File: config.mk
export PLATFORM = asap7
export DESIGN_NAME = alsu_res_fifo
export DESIGN_NICKNAME = d
export VERILOG_FILES = /design/src/rtl/alsu_res_pkg.sv /design/src/rtl/alsu_res_mem.sv /design/src/rtl/alsu_res_fifo.sv
export SDC_FILE = /design/constraint.sdc
export NUM_CORES = 1
export LEC_CHECK = 0
export BUFFER_PORTS_ARGS = -buffer_cell BUFx2_ASAP7_75t_R
export CAP_MARGIN = 10
export CORE_AREA = 2 2 12.3 11.5
export CORNER = WC
export DETAILED_ROUTE_END_ITERATION = 7
export DIE_AREA = 0 0 14.3 13.5
export PLACE_DENSITY_LB_ADDON = 0.08
export SETUP_SLACK_MARGIN = 50.0
export SYNTH_ARGS = -nofsm -noshare
export SYNTH_HDL_FRONTEND = slang
export SYNTH_SLANG_ARGS = --single-unit
export TNS_END_PERCENT = 50
File: constraint.sdc
# times in ps, capacitances in fF
create_clock -name clk -period 935 [get_ports clk]
set_clock_uncertainty 10 [all_clocks]
set_input_delay 140.25 -clock clk [delete_from_list [all_inputs] [get_ports clk]]
set_output_delay 140.25 -clock clk [all_outputs]
set_load 0.5 [all_outputs]
File: src/rtl/alsu_res_pkg.sv
// Shared constants and width helpers for the ALSU result FIFO.
// Optional feature macro: ALSU_RES_ERR_DROP_EN (drop errored results).
package alsu_res_pkg;

    localparam int DEF_BITS  = 3;
    localparam int DEF_DEPTH = 4;

    function automatic int cnt_w(input int depth);
        return $clog2(depth + 1);
    endfunction

    function automatic int ptr_w(input int depth);
        return (depth < 2) ? 1 : $clog2(depth);
    endfunction

endpackage

File: src/rtl/alsu_res_mem.sv
// Result storage: register array, one write port, one async read port.
// Optional feature macro: ALSU_RES_ERR_DROP_EN (unused here).
module alsu_res_mem #(
    parameter int W     = 7,
    parameter int DEPTH = 4,
    parameter int PW    = 2
) (
    input  logic          clk,
    input  logic          we,
    input  logic [PW-1:0] waddr,
    input  logic [W-1:0]  wdata,
    input  logic [PW-1:0] raddr,
    output logic [W-1:0]  rdata
);

    logic [W-1:0] mem [DEPTH];

    always_ff @(posedge clk) begin
        if (we) mem[waddr] <= wdata;
    end

    assign rdata = mem[raddr];

endmodule

File: src/rtl/alsu_res_fifo.sv
// Result FIFO behind the ALSU with sticky overflow and error tagging.
// Optional feature macro: ALSU_RES_ERR_DROP_EN (errored results discarded).
module alsu_res_fifo
    import alsu_res_pkg::*;
#(
    parameter int BITS  = DEF_BITS,
    parameter int DEPTH = DEF_DEPTH
) (
    input  logic                      clk,
    input  logic                      rst,
    input  logic                      in_valid,
    input  logic [2*BITS-1:0]         in_data,
    input  logic                      in_err,
    output logic                      out_valid,
    input  logic                      out_ready,
    output logic [2*BITS-1:0]         out_data,
    output logic                      out_err,
    output logic [cnt_w(DEPTH)-1:0]   count,
    output logic                      full,
    output logic                      empty,
    output logic                      overflow,
    input  logic                      clr_ovf
);

    localparam int W  = 2 * BITS;
    localparam int CW = cnt_w(DEPTH);
    localparam int PW = ptr_w(DEPTH);

    logic [PW-1:0] wr_ptr, rd_ptr;
    logic [CW-1:0] cnt_q;
    logic          ovf_q;
    logic          acc, wbit, push, pop, drop;
    logic [W:0]    head;

    function automatic logic [PW-1:0] nxt(input logic [PW-1:0] p);
        return (p == PW'(DEPTH - 1)) ? '0 : p + PW'(1);
    endfunction

`ifdef ALSU_RES_ERR_DROP_EN
    assign acc  = in_valid & ~in_err;
    assign wbit = 1'b0;
`else
    assign acc  = in_valid;
    assign wbit = in_err;
`endif

    assign empty     = (cnt_q == '0);
    assign full      = (cnt_q == CW'(DEPTH));
    assign out_valid = ~empty;
    assign pop       = out_valid & out_ready;
    // a pop frees the slot the same cycle, so a full FIFO still accepts
    assign push      = acc & (~full | pop);
    assign drop      = acc & full & ~pop;

    always_ff @(posedge clk or posedge rst) begin
        if (rst) begin
            wr_ptr <= '0;
            rd_ptr <= '0;
            cnt_q  <= '0;
            ovf_q  <= 1'b0;
        end else begin
            if (push) wr_ptr <= nxt(wr_ptr);
            if (pop)  rd_ptr <= nxt(rd_ptr);
            if (push && !pop)
                cnt_q <= cnt_q + CW'(1);
            else if (pop && !push)
                cnt_q <= cnt_q - CW'(1);
            if (drop)
                ovf_q <= 1'b1;
            else if (clr_ovf)
                ovf_q <= 1'b0;
        end
    end

    alsu_res_mem #(
        .W     (W + 1),
        .DEPTH (DEPTH),
        .PW    (PW)
    ) u_mem (
        .clk   (clk),
        .we    (push),
        .waddr (wr_ptr),
        .wdata ({wbit, in_data}),
        .raddr (rd_ptr),
        .rdata (head)
    );

    // storage is not reset; gate the head so an empty FIFO presents zeros
    assign out_data = empty ? '0 : head[W-1:0];
    assign count    = cnt_q;
    assign overflow = ovf_q;

`ifdef ALSU_RES_ERR_DROP_EN
    logic unused_err;
    assign unused_err = head[W];
    assign out_err    = 1'b0;
`else
    assign out_err = empty ? 1'b0 : head[W];
`endif

endmodule
==> impl_metrics.toml, run 1 <==
[timing]
post-route-min-period_ps = 652
setup_total_negative_slack_ps = 0
timing.final.setup_violations = 0
hold-worst-slack_ps = 66.5
actual_transition_at_the_worst_max_transition_pin_ps = 213
timing.final.crit_share = 0.698
layout_setup_ws_ps = 283
maxClockFrequency_mhz = 1530
maxSlewViolCount = 0
hold_viol = 0
slew-limit-headroom = 0.336
rsz0062_at_grt = "false"

[yosys]
yosys.cell_types.count = 27
netlist.top_cell.by_area = "DFFHQNx1"
synth.yosys.warnings = 1
yosys.cell_count.top_type = "DFFHQNx1"
post_synth_instance_area_sq_um = 26.7
synth_top_area_frac = 0.305
ys_seq_area_frac = 0.419
syn-instance-count = 206
synth_top_cells_by_area = "DFFHQNx1, DFFASRHQNx1, NAND2x1"
ys_ff_latch = 36
syn_avg_cell_area_sq_um = 0.130
most_frequently_used_flop_master_after_synthesis = "DFFHQNx1"
synth_common_cells = "DFFHQNx1, INVx1, NAND2x1"
async_flop_share = 0.222

[critical_path]
worst_ep_arrival_time_ps = 502
cp.required_ps = 785
setup.reg_to_reg.worst_slack_ps = 452
reg2reg_depth = 4
setup.worst_path.start_class = "register"
timing.rr.end = "u_mem.mem[2][4]"
cp_max_fo = 16
crit-reg2reg-launch = "wr_ptr[1]"
end_kind = "output port"
worstSetupPathType = "reg -> out"

[status]
status = "finished clean"

[cts]
ctsHtreeMaxLevel = 2
post_cts.repair.setup_buffers = 0
clkSlewWorstSetupHoldPaths_ps = 52
holdBufCountCts = 0
cts_tree = "built"
cts_root_buffer = "BUFx2"
post_cts_resized = 0
clk_path_buf_depth = 2
numCtsBuffers = 5
worstSkewPairLatency_ps = 77
clkSinkCount = 36

[routing]
vias_per_cell = 6.12
firstDrtPassIters = 3
wl_per_cell_um = 1.94
detail_route.wirelength_um = 585
drt_iter0_drc = 21
remaining_drc_errors = 0
routed-via-count = 1841
drtAntennaViolNets = 0

[power_and_ir_drop]
powerDensity_mw_per_mm2 = 6550
power.switching_fraction = 0.350
switchingPower_mw = 0.0691
peakVddDrop_uv = 1330
pwr-share-clk = 0.099
p_seq_frac = 0.421
total_leakage_power_nw = 298
totalPowerFinal_mw = 0.197
internal-power_mw = 0.128
power_frac_comb = 0.479

[floorplan]
floorplan.initialDensity = 0.285
core_region_area_sq_um = 93.7
ios = 26
chipHeight_um = 13.5
row_count = 34
fp.dieArea_sq_um = 193
dieWidth_um = 14.3

[flow_run]
drv.max_cap_violation_count = 0

[grt]
groute.usage.overall = 0.0374
global_route_wire_length_before_repair_um = 908
largest_net_degree_at_the_start_of_global_routing = 18
grt_pass1_vias = 1657
globalRoute.totalOverflow = 0

[place]
hpwl_um = 422
gpl.final_weighted_congestion = 0.535
portBuffers = 25
pre_cts_ws_ps = 375

[cells_and_area]
area_growth_syn_to_layout_pct = 12.6
nets = 244
antenna_cells_inserted = 0
fillCellCount = 483
post_route_cells_drive_above_1_share = 0.352

[worst_hold_path]
hold_path.class = "in -> async"
[cell families after synthesis]
kind of cell / after synthesis / synth area share
compound gates: 68 / 0.263
simple gates: 55 / 0.186
xor+xnor: 5 / 0.0300
other cells: 1 / 0.00164
buf+inv: 41 / 0.0998
flops: 36 / 0.419
[worst max path at each step]
stage | startpoint | endpoint | slack, ps | depth (start not counted)
global placement | rd_ptr[1] | out_data[0] | 378 | 5
floorplan | rd_ptr[1] | out_data[0] | 502 | 4
CTS | rd_ptr[1] | out_data[4] | 280 | 5
global route | rd_ptr[1] | out_data[3] | 262 | 5
finish | rd_ptr[1] | out_data[4] | 283 | 5
detailed placement | rd_ptr[1] | out_data[3] | 375 | 5
[routing by layer]
metal / wire [um] / share of wire / GRT usage
M2: 279 / 0.48 / 0.0919
M3: 252 / 0.43 / 0.0646
M4: 32 / 0.055 / 0.0144
M5: 20 / 0.034 / 0.0118
M6: 0 / 0 / 0
M7: 0 / 0 / 0
[sequential cells by signal (all words and copies together) (netlist names)]
| register | count |
|---|---|
| wr_ptr | 2 |
| overflow | 1 |
| count | 3 |
| rd_ptr | 2 |
| u_mem.mem | 28 |
[final cells by class]
cell class	instances	area, sq um	area share
inverter	26	1.14	0.0378
sequential	36	11.2	0.372
clock buffer	8	0.656	0.0218
tie	8	0.350	0.0116
tap	68	1.98	0.0658
multi-input combinational	128	12.8	0.426
timing repair buffer	27	1.97	0.0653
[placed cells by master, fill, tap and decap left out]
cell	Yosys	layout
BUFx2	9	33
XNOR2x2	5	5
INVx1	26	26
OR2x6	1	1
NAND2x1	25	25
OAI21x1	1	1
OR2x4	1	1
DFFASRHQNx1	8	8
OA211x2	17	17
NOR2x1	2	2
AOI21x1	8	8
AND2x2	3	3
AO21x2	1	1
AO21x1	21	21
OR3x1	3	3
BUFx4	0	1
OA21x2	18	18
BUFx4f	1	1
TIEHIx1	1	8
AND4x1	1	1
AND3x1	18	18
OR5x2	1	1
AO32x1	2	2
DFFHQNx1	28	28
[critical path, cell delays in order (launching register included)]
cell and delay (ps):
DFFASRHQNx1 182, BUFx2 99, NAND2x1 23, OA211x2 54
OA21x2 37, BUFx2 28
[metrics by stage]
step           utilization  cell area (sq um)  cells
6_report             0.322               30.1    301
5_1_grt              0.322               30.1    301
4_1_cts              0.322               30.1    301
3_5_place_dp         0.315               29.5    293
3_3_place_gp         0.315               29.5    293
2_1_floorplan            -               27.0    213
[power by group through the flow]
stage | logic, mW | registers [mW] | clock network, mW
6_report | 0.0947 | 0.0831 | 0.0196
5_1_grt | 0.101 | 0.0849 | 0.0215
4_1_cts | 0.0963 | 0.0835 | 0.0202
3_5_place_dp | 0.0960 | 0.0850 | 0
3_3_place_gp | 0.0960 | 0.0855 | 0
2_1_floorplan | 0.0854 | 0.0783 | 0
No activity file was read; power rests on OpenSTA's default activity.
==> run 2: changes to the inputs <==
ABC_AREA = 1   (was unset)
clock period = 620 ps   (was 935 ps; I/O delays follow)
==> run 2 against run 1 <==
Effect of this change: clock power increased by 110%; final cell count decreased by 3.7%; via count decreased by 9.6%; critical path type unchanged; core utilization increased by 0.61 points; cell area increased by 1.9%; register-to-register slack got worse by 340 ps.
==> impl_metrics.toml, run 2 <==
[routing]
m4WireLength_um = 33
firstDrtPassIters = 3
dr.max_layer_used = "M5"
wl_per_cell_um = 1.83
detailroute.wirelength.m3_um = 242
remaining_drc_errors = 0
drt_iter0_drc = 31
wl_m2_um = 228
drtAntennaViolNets = 0
vias_per_cell = 5.74
routed-via-count = 1664
detail_route.wirelength_um = 530

[yosys]
yosys.cell_count.top_type = "OAI21x1"
ys_ff_latch = 36
netlist.top_cell.by_area = "DFFHQNx1"
yosys.cell_types.count = 24
async_flop_share = 0.222
syn_avg_cell_area_sq_um = 0.144
synth.yosys.warnings = 1
ys_seq_area_frac = 0.412
synth_top_cells_by_area = "DFFHQNx1, OAI21x1, DFFASRHQNx1"
syn-instance-count = 189
synth_common_cells = "OAI21x1, AO21x1, NAND2x1"
post_synth_instance_area_sq_um = 27.1
synth_top_area_frac = 0.301
most_frequently_used_flop_master_after_synthesis = "DFFHQNx1"

[critical_path]
end_kind = "output port"
worstSetupPathType = "reg -> out"
endpoint = "out_data[0]"
timing.critical_path.mode_cell = "AO21x1"
crit_start = "rd_ptr[0]"
cp.required_ps = 517
setup.worst_path.start_class = "register"
critical-path-max-stage-delay_ps = 104
cp_max_fo = 16
crit-reg2reg-launch = "count[0]"
worst_ep_arrival_time_ps = 418
timing.rr.end = "u_mem.mem[2][4]"
critical-path-slowest-cell = "DFFASRHQNx1"
cp_cell_sequence = "INVx1 > AO21x1 > AO21x1 > AOI21x1 > BUFx2"
setup.reg_to_reg.worst_slack_ps = 110
reg2reg_depth = 6

[grt]
groute.usage.overall = 0.0350
globalRoute.totalOverflow = 0
grt_pass1_vias = 1624
largest_net_degree_at_the_start_of_global_routing = 17
global_route_wire_length_before_repair_um = 843

[power_and_ir_drop]
totalPowerFinal_mw = 0.307
total_leakage_power_nw = 309
peakVddDrop_uv = 1790
powerDensity_mw_per_mm2 = 9990

[floorplan]
ios = 26
row_count = 34
core_region_area_sq_um = 93.7
floorplan.initialDensity = 0.290
chipHeight_um = 13.5
dieWidth_um = 14.3
fp.dieArea_sq_um = 193

[cts]
cts_root_buffer = "BUFx2"
post_cts_resized = 0
holdBufCountCts = 0
clkSlewWorstSetupHoldPaths_ps = 54
numCtsBuffers = 5
cts_tree = "built"
ctsHtreeMaxLevel = 2
clkSinkCount = 36
worstSkewPairLatency_ps = 78
post_cts.repair.setup_buffers = 0
clk_path_buf_depth = 2

[cells_and_area]
largest_register_ffs = 28
most_frequent_standard_cell_in_the_layout_excluding_fill_and_tap_cells = "BUFx2"
nets = 233
finished_layout_cell_area_sq_um = 30.7
fillCellCount = 456
top_register = "u_mem.mem"
area_growth_syn_to_layout_pct = 13.1
post_route_cells_drive_above_1_share = 0.243
finalCoreUtilization = 0.328
layout.cells.most_common_list = "BUFx2, OAI21x1, NAND2x1, AO21x1, DFFHQNx1"
fin_cells = 290
antenna_cells_inserted = 0

[timing]
rsz0062_at_grt = "false"
hold-worst-slack_ps = 17.0
post-route-min-period_ps = 521
layout_setup_ws_ps = 99.0
maxClockFrequency_mhz = 1920
setup_total_negative_slack_ps = 0
maxSlewViolCount = 0
actual_transition_at_the_worst_max_transition_pin_ps = 219
slew-limit-headroom = 0.316
hold_viol = 0
timing.final.setup_violations = 0
timing.final.crit_share = 0.840

[place]
detailed_place.area_sq_um = 29.7
portBuffers = 25
pre_cts_ws_ps = 117
hpwl_um = 402
gpl.final_weighted_congestion = 0.542
placed_cells_incl_taps = 282

[worst_hold_path]
hold_path.class = "in -> async"

[flow_run]
drv.max_cap_violation_count = 0

[status]
status = "finished clean"
-- run 2: changes by cell type after synthesis, sizes merged, moves of 2 or more --
| cell | change |
|---|---|
| OAI21 | +30 |
| OA21 | -18 |
| XNOR2 | -5 |
| NOR2 | +6 |
| OA211 | -17 |
| AND3 | -14 |
| AO21 | +7 |
| OR2 | -2 |
| XOR2 | +5 |
| OR3 | -3 |
| BUF | -2 |
| INV | -11 |
| NAND2 | +8 |
| AND2 | -2 |
-- run 2: worst min-delay path by stage --
stage,from,slack (ps),end,depth (start not counted)
6_report,rst,17,rd_ptr[0],2
5_1_grt,rst,15,rd_ptr[0],2
4_1_cts,rst,14,rd_ptr[0],2
3_5_place_dp,u_mem.mem[3][1],65,u_mem.mem[3][1],1
3_3_place_gp,u_mem.mem[2][0],65,u_mem.mem[2][0],1
2_1_floorplan,u_mem.mem[1][3],63,u_mem.mem[1][3],1
-- run 2: cell families after synthesis --
kind of cell	after synthesis	synth area share
XOR/XNOR	5	0.0301
AO/OA/AOI/OAI	69	0.265
buffers and inverters	28	0.101
AND/OR/NAND/NOR	50	0.190
other	1	0.00161
flip-flops	36	0.412
-- run 2: area by class of cell --
class	instances	area [sq um]	share of cell area
inverter	15	0.671	0.0219
timing repair buffer	31	2.33	0.0760
multi-input combinational	124	13.2	0.429
tie	8	0.350	0.0114
tap	68	1.98	0.0646
clock buffer	8	0.991	0.0323
sequential	36	11.2	0.365
-- run 2: critical path, delay by kind of cell (launching register included) --
kind                   cells  cell delay (ps)
AOI/OAI and AO/OA          3               93
buffers and inverters      2              139
DFF                        1              104
-- run 2: power by group --
part | switching, mW | internal (mW) | leakage [nW]
Clock | 0.0185 | 0.0226 | 17.4
Sequential | 0.0219 | 0.102 | 103
Combinational | 0.0737 | 0.0678 | 188
Total | 0.114 | 0.192 | 309
-- run 2: layer usage --
metal,vias to the layer above,GRT usage
M7,-,0
M6,0,0
M5,0,0.0135
M4,20,0.0154
M3,58,0.0663
M2,913,0.0759
M1,673,-
==> run 3: changes to the inputs <==
clock period = 500 ps   (was 620 ps; I/O delays follow)
==> run 3 against run 2 <==
Effect of this change: final cell count increased by 2.8%; first-iteration DRC count decreased by 23%; global-route usage increased by 0.089 points; highest routed layer unchanged; total power increased by 24%; cell area increased by 1.7%; critical path type unchanged; critical path depth unchanged; via count increased by 2.4%.
==> impl_metrics.toml, run 3 (synthesis results as in run 2) <==
[floorplan]
floorplan.initialDensity = 0.290
fp.dieArea_sq_um = 193
core_region_area_sq_um = 93.7
row_count = 34
ios = 26
dieWidth_um = 14.3
chipHeight_um = 13.5

[power_and_ir_drop]
powerDensity_mw_per_mm2 = 12200
totalPowerFinal_mw = 0.380
peakVddDrop_uv = 2990
total_leakage_power_nw = 315

[flow_run]
drv.max_cap_violation_count = 0

[status]
status = "finished clean"

[timing]
layout_setup_ws_ps = 49.8
slew-limit-headroom = 0.645
timing.final.crit_share = 0.900
actual_transition_at_the_worst_max_transition_pin_ps = 114
timing.final.setup_violations = 0
rsz0062_at_grt = "true"
post-route-min-period_ps = 450
maxSlewViolCount = 0
maxClockFrequency_mhz = 2220
hold_viol = 0
setup_total_negative_slack_ps = 0

[critical_path]
worstSetupPathType = "reg -> out"
worst_ep_arrival_time_ps = 365
crit_start = "rd_ptr[0]"
crit-reg2reg-launch = "count[1]"
setup.worst_path.start_class = "register"
cp.required_ps = 415
cp_max_fo = 12
end_kind = "output port"

[grt]
globalRoute.totalOverflow = 0
grt_pass1_vias = 1669
global_route_wire_length_before_repair_um = 866
groute.usage.overall = 0.0359
largest_net_degree_at_the_start_of_global_routing = 16

[worst_hold_path]
hold_path.class = "in -> reg"
worstHoldStart = "clr_ovf"

[place]
hpwl_um = 397
portBuffers = 25
pre_cts_ws_ps = 78.1
gpl.final_weighted_congestion = 0.551

[routing]
m4WireLength_um = 42
firstDrtPassIters = 3
drtAntennaViolNets = 0
remaining_drc_errors = 0
drt_iter0_drc = 24
wl_per_cell_um = 1.84
wl_m2_um = 227
vias_per_cell = 5.72
routed-via-count = 1704
detail_route.wirelength_um = 547
detailroute.wirelength.m3_um = 253

[cells_and_area]
largest_register_ffs = 28
fillCellCount = 447
nets = 241
most_frequent_standard_cell_in_the_layout_excluding_fill_and_tap_cells = "BUFx2"
top_register = "u_mem.mem"
antenna_cells_inserted = 0
layout.cells.most_common_list = "BUFx2, OAI21x1, NAND2x1, AO21x1, DFFHQNx1"
area_growth_syn_to_layout_pct = 14.9
post_route_cells_drive_above_1_share = 0.274

[cts]
clkSlewWorstSetupHoldPaths_ps = 55
clkSinkCount = 36
cts_tree = "built"
clk_path_buf_depth = 2
cts_root_buffer = "BUFx2"
ctsHtreeMaxLevel = 2
numCtsBuffers = 5
worstSkewPairLatency_ps = 80
==> run 3: changes by cell type in the layout (fill, tap and decap cells not counted) <==
cell | previous run | this run
INVx1 | 14 | 13
BUFx24 | 1 | 0
BUFx2 | 36 | 32
BUFx3 | 0 | 10
NOR2x2 | 5 | 6
INVx3 | 0 | 2
BUFx4f | 1 | 2
==> run 3: cell type report <==
class / count / area, sq um / area share
clock buffers: 7 / 0.598 / 0.0192
clock inverters: 1 / 0.0729 / 0.00234
inverters: 15 / 0.700 / 0.0224
multi-input cells: 125 / 13.3 / 0.427
flip-flops and latches: 36 / 11.2 / 0.359
well taps: 68 / 1.98 / 0.0636
tie cells: 8 / 0.350 / 0.0112
repair buffers: 38 / 2.99 / 0.0958
==> run 3: critical path, stage by stage (launching register included) <==
cell	delay [ps]
DFFASRHQNx1	119
BUFx6f	46
AO21x1	34
AO21x1	37
AOI21x1	18
BUFx2	32
==> run 3: timing repair <==
item | CTS | global route
hold buffers | 1 | 0
endpoints found under the setup margin | 9 | 11
setup buffers | 4 | 0
endpoints found under the hold margin | 5 | 0
cloned | 1 | 0
resized for setup | 6 | 4
pin swaps | 1 | 1
==> run 3: where the power goes <==
part           internal [mW]  switching [mW]  leakage [nW]  total, mW
clock network         0.0143          0.0230          9.55     0.0373
logic                 0.0934          0.0977           202      0.191
registers              0.127          0.0244           103      0.151
==> run 3: path summary, 6_finish.rpt <==
| path | to | slack (ps) | depth (start not counted) |
|---|---|---|---|
| max | out_data[3] | 50 | 5 |
| min | overflow | 9 | 3 |
| max reg2reg | wr_ptr[1] | 67 | 7 |
| min reg2reg | u_mem.mem[3][2] | 65 | 1 |
| max in group asynchronous | rd_ptr[1] | 415 | 3 |
| min in group asynchronous | overflow | 24 | 3 |
==> run 3: through the flow <==
stage	cell area [sq um]	hold slack, ps	std cells	utilization
3_3_place_gp	29.8	64.8	284	0.318
6_report	31.2	8.85	298	0.333
3_5_place_dp	29.8	65.5	284	0.318
5_1_grt	31.2	3.56	298	0.333
2_1_floorplan	27.5	62.5	196	-
4_1_cts	31.1	8.23	298	0.332
==> run 3: routing by layer <==
metal	track usage	vias up	share of wire
M3	0.0690	74	0.46
M2	0.0786	919	0.41
M4	0.0158	21	0.077
M6	0	0	0
M1	-	690	-
M7	0	-	0
M5	0.0116	0	0.042
